$ cat src/rtl/alu_stage_pkg.sv
// Shared definitions for the ALU operand stage: default sizes, FSM states and op encodings.
package alu_stage_pkg;

  localparam int WIDTH = 16;
  localparam int NREGS = 8;
  localparam int REG_AW = $clog2(NREGS);

  typedef enum logic [1:0] {
    IDLE = 2'd0,
    READ = 2'd1,
    EXEC = 2'd2,
    WB   = 2'd3
  } state_t;

  localparam logic OP_ADD = 1'b0;
  localparam logic OP_SUB = 1'b1;

endpackage

$ cat src/rtl/reg_file8x16.sv
// Register file: two operand read ports, one debug read port, one write port; R0 reads as zero.
module reg_file8x16 #(
  parameter int WIDTH = alu_stage_pkg::WIDTH,
  parameter int NREGS = alu_stage_pkg::NREGS
) (
  input  logic                     clk,
  input  logic                     rst,
  input  logic                     i_we,
  input  logic [$clog2(NREGS)-1:0] i_waddr,
  input  logic [WIDTH-1:0]         i_wdata,
  input  logic [$clog2(NREGS)-1:0] i_raddr_a,
  output logic [WIDTH-1:0]         o_rdata_a,
  input  logic [$clog2(NREGS)-1:0] i_raddr_b,
  output logic [WIDTH-1:0]         o_rdata_b,
  input  logic [$clog2(NREGS)-1:0] i_dbg_raddr,
  output logic [WIDTH-1:0]         o_dbg_rdata
);

  logic [WIDTH-1:0] r_mem [NREGS];

  always_ff @(posedge clk) begin
    if (rst) begin
      for (int i = 0; i < NREGS; i++) begin
        r_mem[i] <= '0;
      end
    end else if (i_we && (i_waddr != '0)) begin
      r_mem[i_waddr] <= i_wdata;
    end
  end

  // Index 0 is decoded to a constant so no write path can ever make R0 non-zero.
  assign o_rdata_a   = (i_raddr_a   == '0) ? '0 : r_mem[i_raddr_a];
  assign o_rdata_b   = (i_raddr_b   == '0) ? '0 : r_mem[i_raddr_b];
  assign o_dbg_rdata = (i_dbg_raddr == '0) ? '0 : r_mem[i_dbg_raddr];

endmodule

$ cat src/rtl/alu_operand_stage.sv
// Multi-cycle ALU operand stage: IDLE -> READ -> EXEC -> WB, feeding an external combinational ALU.
module alu_operand_stage #(
  parameter int WIDTH = alu_stage_pkg::WIDTH,
  parameter int NREGS = alu_stage_pkg::NREGS
) (
  input  logic                     clk,
  input  logic                     rst,
  input  logic                     start,
  input  logic                     op_sub,
  input  logic [$clog2(NREGS)-1:0] rs,
  input  logic [$clog2(NREGS)-1:0] rt,
  input  logic [$clog2(NREGS)-1:0] rd,
  input  logic                     ld_en,
  input  logic [$clog2(NREGS)-1:0] ld_addr,
  input  logic [WIDTH-1:0]         ld_data,
  output logic                     ready,
  output logic [WIDTH-1:0]         alu_x,
  output logic [WIDTH-1:0]         alu_y,
  output logic                     alu_fsel,
  input  logic [WIDTH-1:0]         alu_z,
  output logic                     done,
  output logic [WIDTH-1:0]         result,
  input  logic [$clog2(NREGS)-1:0] dbg_raddr,
  output logic [WIDTH-1:0]         dbg_rdata
);

  import alu_stage_pkg::*;

  localparam int AW = $clog2(NREGS);

  state_t           r_state;
  state_t           w_state_nxt;
  logic [AW-1:0]    r_rs;
  logic [AW-1:0]    r_rt;
  logic [AW-1:0]    r_rd;
  logic             r_op;
  logic [WIDTH-1:0] r_a;
  logic [WIDTH-1:0] r_b;
  logic [WIDTH-1:0] r_aluout;

  logic             w_we;
  logic [AW-1:0]    w_waddr;
  logic [WIDTH-1:0] w_wdata;
  logic [WIDTH-1:0] w_rdata_a;
  logic [WIDTH-1:0] w_rdata_b;

  always_ff @(posedge clk) begin
    if (rst) begin
      r_state <= IDLE;
    end else begin
      r_state <= w_state_nxt;
    end
  end

  always_comb begin
    w_state_nxt = r_state;
    ready       = 1'b0;
    done        = 1'b0;
    case (r_state)
      IDLE: begin
        ready = 1'b1;
        if (start) begin
          w_state_nxt = READ;
        end
      end
      READ: w_state_nxt = EXEC;
      EXEC: w_state_nxt = WB;
      WB: begin
        // Gated by rst so an aborting reset in WB never shows a completion.
        done        = !rst;
        w_state_nxt = IDLE;
      end
      default: w_state_nxt = IDLE;
    endcase
  end

  // Instruction latch (IDLE), operand fetch (READ) and result capture (EXEC).
  always_ff @(posedge clk) begin
    if (rst) begin
      r_rs     <= '0;
      r_rt     <= '0;
      r_rd     <= '0;
      r_op     <= OP_ADD;
      r_a      <= '0;
      r_b      <= '0;
      r_aluout <= '0;
    end else begin
      if ((r_state == IDLE) && start) begin
        r_rs <= rs;
        r_rt <= rt;
        r_rd <= rd;
        r_op <= op_sub;
      end
      if (r_state == READ) begin
        r_a <= w_rdata_a;
        r_b <= w_rdata_b;
      end
      if (r_state == EXEC) begin
        r_aluout <= alu_z;
      end
    end
  end

  // External load and writeback share the single write port; they never overlap since
  // loads are only taken in IDLE and writeback only happens in WB.
  always_comb begin
    w_we    = 1'b0;
    w_waddr = '0;
    w_wdata = '0;
    if (!rst) begin
      if ((r_state == IDLE) && ld_en) begin
        w_we    = 1'b1;
        w_waddr = ld_addr;
        w_wdata = ld_data;
      end else if (r_state == WB) begin
        w_we    = 1'b1;
        w_waddr = r_rd;
        w_wdata = r_aluout;
      end
    end
  end

  reg_file8x16 #(
    .WIDTH (WIDTH),
    .NREGS (NREGS)
  ) u_rf (
    .clk         (clk),
    .rst         (rst),
    .i_we        (w_we),
    .i_waddr     (w_waddr),
    .i_wdata     (w_wdata),
    .i_raddr_a   (r_rs),
    .o_rdata_a   (w_rdata_a),
    .i_raddr_b   (r_rt),
    .o_rdata_b   (w_rdata_b),
    .i_dbg_raddr (dbg_raddr),
    .o_dbg_rdata (dbg_rdata)
  );

  assign alu_x    = r_a;
  assign alu_y    = r_b;
  assign alu_fsel = r_op;
  assign result   = r_aluout;

endmodule

$ cat config.mk
export PLATFORM = ihp-sg13g2
export DESIGN_NAME = alu_operand_stage
export DESIGN_NICKNAME = d
export VERILOG_FILES = /design/src/rtl/alu_stage_pkg.sv /design/src/rtl/reg_file8x16.sv /design/src/rtl/alu_operand_stage.sv
export SDC_FILE = /design/constraint.sdc
export NUM_CORES = 1
export LEC_CHECK = 0
export ABC_CLOCK_PERIOD_IN_PS = 1400
export BUFFER_PORTS_ARGS = -buffer_cell sg13g2_buf_2
export CAP_MARGIN = 20
export CELL_PAD_IN_SITES_DETAIL_PLACEMENT = 0
export CELL_PAD_IN_SITES_GLOBAL_PLACEMENT = 2
export CORE_MARGIN = 20
export CORE_UTILIZATION = 42
export CTS_CLUSTER_DIAMETER = 50
export DETAILED_ROUTE_END_ITERATION = 8
export PLACE_DENSITY_LB_ADDON = 0.25
export REMOVE_ABC_BUFFERS = 1
export SLEW_MARGIN = 10
export SYNTH_ARGS = -nofsm -noshare
export SYNTH_HDL_FRONTEND = slang
export SYNTH_SLANG_ARGS = --single-unit
$ cat constraint.sdc
create_clock -name clk -period 1.4 [get_ports clk]
set_input_delay 0.28 -clock clk [delete_from_list [all_inputs] [get_ports clk]]
set_output_delay 0.28 -clock clk [all_outputs]
set_load 0.005 [all_outputs]
---- After elaboration in Yosys (flattened, before gate mapping) ----
Memory sizes are Yosys's and may differ from the RTL's. A register that Yosys moved wholly into a read port is not among the register bits.
Cells that the tools add are included.
storage, ports and cells
  bits in registers ....................... 60
  memory bits (writable) .................. 128
  output and inout bits ................... 67
  memories kept ........................... 1
operators by class
  eq/ne operators ......................... 4
  multiplexer cells ....................... 28
  reduce and logical (&&, ||, !) cells .... 10
memory list
  memory      words  bits a word  rd ports  clocked after memory_dff  write ports  line                text
  u_rf.r_mem  8      16           3         2                         8            reg_file8x16.sv:19  logic [WIDTH-1:0] r_mem [NREGS];
operators by type and width
  cell                                                                   number
  16-bit 2-to-1 mux                                                      7
  3-bit 2-to-1 mux                                                       8
  16-bit OR reduction                                                    1
  1-bit 2-to-1 mux                                                       11
  3-bit zero test                                                        3
  2-bit case mux with 4 select lines                                     1
  2-bit equality test, second input constant                             2
  1-bit logical AND                                                      3
  3-bit nonzero test                                                     1
  2-bit by 1-bit equality test with 1-bit output, second input constant  1
  2-bit zero test                                                        1
  2-bit 2-to-1 mux                                                       1
  2-bit inequality test, second input constant                           1
  1-bit zero test                                                        1

---- Depth between registers and ports, before layout ----
Gate-level depths: netlist (run 1).
  depth in word-level cells ............... 11
  depth in mapped cells ................... 8
  gate-level depth less buffers ........... 4

---- By module ----
Synthesis (run 1) repeated with hierarchy kept, for this count alone.
unflattened totals
  cell total of the unflattened synthesis .. 1136
  area total of the unflattened synthesis .. 19562.2 um^2
modules (own cells, without submodules)
  module             instances  cells an instance  area each (um^2)  seq. area each (um^2)
  reg_file8x16       1          800                13774.9           5486.7
  alu_operand_stage  1          336                5787.3            2939.3

---- Worst setup path before layout (run 1) ----
Ideal clock, no wire load.
  kind .................................... in2out
  start point ............................. input port dbg_raddr[2]
  end point ............................... output port dbg_rdata[0]
  data arrival time ....................... 1022 ps
  required time ........................... 1120 ps
  setup slack ............................. 98 ps
  cell stages on the path ................. 5
  path buffers ............................ 2
  cell sequence ........................... buf_2 buf_1 mux2_1 a221oi_1 a21oi_1
between the ends
  word-level cells in the longest chain between the ends .. 2
  elaborated cells on any way between the ends .. 3
RTL lines
  element                                               line                     text
  from (decl)                                           alu_operand_stage.sv:23  input logic [$clog2(NREGS)-1:0] dbg_raddr,
  memory 8 x 16 bit or 3-bit zero test (tied branches)  --
  16-bit 2-to-1 mux (*)                                 reg_file8x16.sv:34       assign o_dbg_rdata = (i_dbg_raddr == '0) ? '0 : r_mem[i_dbg_raddr];
  to (decl)                                             alu_operand_stage.sv:24  output logic [WIDTH-1:0] dbg_rdata
Mark *: on every way between the ends. The rest lies on a longest branch, timed or not.

==> results of run 1 <==
## cell usage in the layout (no fill, tap or decap), drive strengths merged
| cell type | count |
|---|---|
| a21o | 35 |
| a21oi | 46 |
| a221oi | 48 |
| a22oi | 16 |
| and2 | 3 |
| and3 | 3 |
| and4 | 1 |
| buf | 350 |
| dfrbpq | 178 |
| inv | 31 |
| mux2 | 198 |
| mux4 | 29 |
| nand2 | 57 |
| nand2b | 4 |
| nand3 | 5 |
| nand4 | 3 |
| nor2 | 57 |
| nor2b | 147 |
| nor3 | 16 |
| nor4 | 19 |
| o21ai | 1 |
| or3 | 2 |
| tiehi | 178 |
## sequential cells by signal, indices dropped and copies added (netlist names), named ones only
name and cells:
alu_fsel 1, alu_x 16, alu_y 16, r_rd 3
r_rs 3, r_rt 3, r_state 2, result 16
u_rf.r_mem 112
## tightest hold or removal path: stages
cell	delay (ps)
buf_2	60
nand2_1	30
a21oi_1	50
## worst paths after layout
| kind | start | endpoint | cells after the start |
|---|---|---|---|
| worst min-delay path | alu_z[8] | result[8] | 3 |
| worst max register to register | r_state[0] | u_rf.r_mem[2][4] | 7 |
| worst max-delay path | u_rf.r_mem[5][2] | dbg_rdata[2] | 4 |
| worst min register to register | r_rd[1] | r_rd[1] | 2 |
## what timing repair did
action	CTS	global route
setup buffers	0	16
pin swaps	1	9
resized for setup	6	23
endpoints found under the setup margin	7	69
endpoints found under the hold margin	0	0
## layout make-up
cell class                      instances  area, um^2  area share (%)
Clock inverter                         14        76.2           0.316
Timing Repair Buffer                  301        3150            13.0
Clock buffer                           49        1500            6.24
Tie cell                              178        1290            5.36
Sequential cell                       178        8740            36.2
Inverter                               17        92.5           0.384
Multi-Input combinational cell        690        9270            38.4
## through the flow
stage / instances / TNS [ps] / setup WS (ps) / instance area [um^2]
floorplan: 1063 / -46680 / -461 / 19300
global placement: 1348 / -151 / -50.1 / 22300
detailed placement: 1348 / -211 / -68.7 / 22300
CTS: 1411 / 0 / 12.2 / 23900
global route: 1427 / -109 / -29.5 / 24100
finish: 1427 / 0 / 33.2 / 24100
## power by group through the flow
| stage | Combinational (uW) | Clock, uW | Sequential [uW] |
|---|---|---|---|
| 3_5_place_dp | 1050 | 0 | 7120 |
| 4_1_cts | 1060 | 5210 | 7050 |
| 6_report | 1070 | 5150 | 7060 |
| 5_1_grt | 1160 | 5420 | 7060 |
| 2_1_floorplan | 491 | 0 | 7140 |
| 3_3_place_gp | 1050 | 0 | 7120 |
## routing by layer
metal   global-route usage [%]  share of wire (%)
Metal2                    22.2                 50
Metal3                    16.4                 48
Metal4                   0.176                2.2
Metal5                       0                  0
## cells by family after synthesis
group / after synthesis / share of synthesized area [%]
buffers and inverters: 113 / 5.68
other: 1 / 0.0381
DFF: 178 / 45.8
AOI/OAI and AO/OA: 146 / 9.20
muxes: 227 / 24.7
and+or+nand+nor: 317 / 14.6
==> results.cfg, run 1 <==
[route]
wl_um = 46300
drt-metal2-wl_um = 23000
via_per_inst = 5.96
first_pass_iters = 5
drc = 0
dr_wl_metal4_um = 1020
routedWlPerCell_um = 32.4
drtIter0Drc = 402
route.metal3.wl_um = 22300
ant_nets = 0
num_vias = 8505

[worst_setup_path]
path_class = flop to output pin
crit_chain = mux2_1 > a221oi_1 > a21oi_2 > buf_2
cp-start-kind = flop
worstPathMaxFanout = 4
worstPathArrival_ps = 1090
critPathSlowestCell = a221oi_1
cp_num_buf_inv = 1
r2r_setup_slack_ps = 70
crit_family = compound AO/OA/AOI/OAI gates
crit_required_ps = 1120
crit_path_max_incr_delay_ps = 230
crit_path_end_kind = output pin

[finish]
nets = 1467
fin_util_pct = 54.6
syn2layout_area_growth_pct = 26.7
drive_gt1_share_pct = 21.4
diodes = 0
fill_cells = 2423

[timing]
hold_viol_final = 0
rsz0062_at_grt = yes
tightestPinTransition_ps = 335
finalClockSkew_ps = 5.74
slew_viol_final = 0
min_period_over_period_pct = 97.6
slew-limit-headroom_pct = 86.6
finalSetupViolCount = 0
holdWs_ps = 76.2
period_needed_ps = 1370
max_freq_mhz = 732
drv_fanout = 1

[grt]
grt_antenna_before_repair = 0
grt_pass1_vias = 9109
grt_pass1_wl_um = 68900
grt_use_total_pct = 9.55
overflow = 0
grt_max_degree = 17

[logic_synthesis]
synth_top_area_share_pct = 45.8
syn_area_per_cell_um2 = 19.4
synth.most_common_cell = mux2_1
synthFlopType = dfrbpq_1
ys_top_cells_by_area = dfrbpq_1 46%, mux2_1 19%, nor2b_1 7.0%, mux4_1 5.8%, a221oi_1 3.7%
yosysWarnings = 1
synthCells = 982
ys_seq_area_share_pct = 45.8
synth_common_cells = 198 x mux2_1, 178 x dfrbpq_1, 146 x nor2b_1, 57 x nand2_1, 54 x buf_1
yosys.area.top_type = dfrbpq_1
ys_seq_elements = 178
synth.distinct_cells = 31
synthesis.area_mm2 = 0.0190

[floorplanning]
start_util_pct = 43.1
die_width_um = 253
coreArea_mm2 = 0.0442
taps = 0
pin_count = 119
chipHeight_um = 253
row_count = 55
die_area_mm2 = 0.0639

[power]
p_per_area_mw_per_mm2 = 550
switchingPower_uw = 2330
power_frac_clock_pct = 38.8
power.total_uw = 13300
p_leak_uw = 1.40
internal-power_uw = 10900
sw_frac_of_total_pct = 17.6
ir_drop_mv = 10.3
comb_power_share_pct = 8.1
seqPwrFrac_pct = 53.2

[clocking]
cts_buffers = 49
path_clk_slew_ps = 30
cts-root-buf = buf_8
cts_buffer_depth = 3
cts_sinks = 178
insertion_delay_ps = 380
cts_tree = built
cts_hold_buf = 0
cts.htree.levels = 5

[job]
maxCapViolCount = 0

[min_path]
worstHoldPathType = input pin to flop

[run_status]
violations = max-fanout violations
status = finished, violations left

[placed_design]
gp_congestion = 0.547
dp_hpwl_um = 35500
portBuffers = 118
Note: power is estimated with default switching activity, not from simulation.
==> inputs of run 2 (changes only) <==
==> constraint.sdc (replaced) <==
create_clock -name clk -period 1.4 [get_ports clk]
set_input_delay 0.28 -clock clk [delete_from_list [all_inputs] [get_ports clk]]
set_output_delay 0.28 -clock clk [all_outputs]
set_load 0.05 [all_outputs]
==> run 2 against run 1 <==
The flow finishes with violations (max-fanout violations, negative setup slack). Critical path type unchanged. Worst setup slack worse by 40 ps. Combinational power is 13% higher. Die area stayed put. Critical path depth stayed put. First-iteration DRC count is 1.7% higher. Global-route usage is 0.17 points lower. Hold slack worse by 5.4 ps.
==> results.cfg, run 2 (same netlist as run 1, synthesis figures left out) <==
[route]
via_per_inst = 5.85
route.metal3.wl_um = 21500
first_pass_iters = 4
drtIter0Drc = 409
ant_nets = 0
drc = 0
dr_wl_metal4_um = 1190
num_vias = 8518
drt-metal2-wl_um = 23300
wl_um = 45900
routedWlPerCell_um = 31.6

[timing]
finalSetupViolCount = 1
tightestPinTransition_ps = 257
rsz0062_at_grt = yes
max_freq_mhz = 711
slew_viol_final = 0
slew-limit-headroom_pct = 89.8
finalClockSkew_ps = 16.6
drv_fanout = 1
setup_ws_ps = -6.42
period_needed_ps = 1410
holdWs_ps = 70.8
min_period_over_period_pct = 100
hold_viol_final = 0

[min_path]
hold_path_startpoint = alu_z[0]
min_delay_path_depth = 3
worstHoldPathType = input pin to flop
hold_end = result[0]

[finish]
nets = 1495
mostFrequentLayoutCells = 198 x mux2_1, 178 x tiehi, 145 x buf_2
fill_cells = 2376
syn2layout_area_growth_pct = 29.7
diodes = 0
top_register = u_rf.r_mem
largest_register_ffs = 112
final_common_cell = mux2_1
drive_gt1_share_pct = 23.4

[clocking]
cts_tree = built
cts_buffer_depth = 3
cts_buffers = 49
cts.htree.levels = 5
insertion_delay_ps = 390
cts_sinks = 178
path_clk_slew_ps = 30
cts-root-buf = buf_8

[floorplanning]
start_util_pct = 43.1
die_width_um = 253
die_area_mm2 = 0.0639
taps = 0
row_count = 55
coreArea_mm2 = 0.0442
pin_count = 119
chipHeight_um = 253

[worst_setup_path]
worstPathMaxFanout = 4
reg2reg_from = r_state[1]
crit_chain = mux2_1 > a221oi_1 > a21oi_2 > buf_8
path_class = flop to output pin
reg2reg_to = u_rf.r_mem[6][5]
crit_start = u_rf.r_mem[5][0]
cp_num_buf_inv = 1
worstPathArrival_ps = 1130
crit_path_max_incr_delay_ps = 220
crit_required_ps = 1120
cp-start-kind = flop
r2r_setup_slack_ps = 60
crit_path_end_kind = output pin
critPathSlowestCell = dfrbpq_1
r2r_cells = 7
crit_family = compound AO/OA/AOI/OAI gates

[grt]
overflow = 0
grt_pass1_vias = 9158
grt_max_degree = 17
grt_use_total_pct = 9.38
grt_pass1_wl_um = 68100
grt_antenna_before_repair = 0

[run_status]
status = finished, violations left
violations = max-fanout violations, negative setup slack

[power]
p_per_area_mw_per_mm2 = 544
ir_drop_mv = 7.72
power.total_uw = 13400
p_leak_uw = 1.38

[placed_design]
gp_congestion = 0.548
dp_hpwl_um = 35100
portBuffers = 118

[job]
maxCapViolCount = 0
[run 2: cell count changes in the layout (fill, tap and decap cells not counted), sizes merged]
| cell | before | now |
|---|---|---|
| buf | 350 | 373 |
| dlygate4sd3 | 0 | 5 |
[run 2: final cells by class]
type | instances | area, um^2 | share of cell area, %
Sequential cell | 178 | 8790 | 35.6
Timing Repair Buffer | 329 | 3590 | 14.6
Inverter | 17 | 94.3 | 0.382
Clock inverter | 14 | 76.2 | 0.309
Tie cell | 178 | 1290 | 5.23
Clock buffer | 49 | 1500 | 6.09
Multi-Input combinational cell | 690 | 9330 | 37.8
[run 2: timing repair]
action                                 4_1_cts  5_1_grt
pin swaps                                    5       17
endpoints found under the hold margin        0        5
setup buffers                                1       30
setup endpoints to repair                   22       43
resized for setup                           39       67
hold buffers                                 0        5
[run 2: metrics by stage]
stage,setup TNS (ps),cells,util [%],setup WS (ps),cell area [um^2]
after floorplan,-47540,1063,-,-461,19300
after global placement,-1640,1355,50.4,-102,22300
after detailed placement,-1380,1356,50.4,-114,22300
after CTS,-30.3,1420,54.5,-22.8,24100
after global routing,-356,1455,55.8,-105,24700
final,-6.42,1455,55.8,-6.42,24700
[run 2: worst max-delay path by stage]
stage	end	slack (ps)	cells after the start
after global routing	dbg_rdata[0]	-100	4
after CTS	dbg_rdata[0]	-20	4
after floorplan	u_rf.r_mem[6][0]	-460	4
after detailed placement	dbg_rdata[0]	-110	6
after global placement	dbg_rdata[0]	-100	6
final	dbg_rdata[0]	-6	4
[run 2: worst register-to-register path, delay by kind of cell (launching register included)]
kind                   cells  stage delay, ps
AO/OA/AOI/OAI              1             100
flip-flops                 1             250
multiplexers               1             150
AND/OR/NAND/NOR            2             300
buffers and inverters      3             430
[run 2: report_power, final]
group          switching [uW]  internal [uW]  total [uW]
logic                     649            566        1210
clock network            1730           3420        5160
registers                52.2           7000        7050
total                    2430          11000       13400
[run 2: routing by layer]
metal   vias to the layer above  GRT usage [%]  share of wire (%)
Metal5                        -              0              0.013
Metal4                        2          0.257                2.6
Metal3                      134           16.1                 47
Metal2                     3938           21.7                 51
Metal1                     4444              -                  -
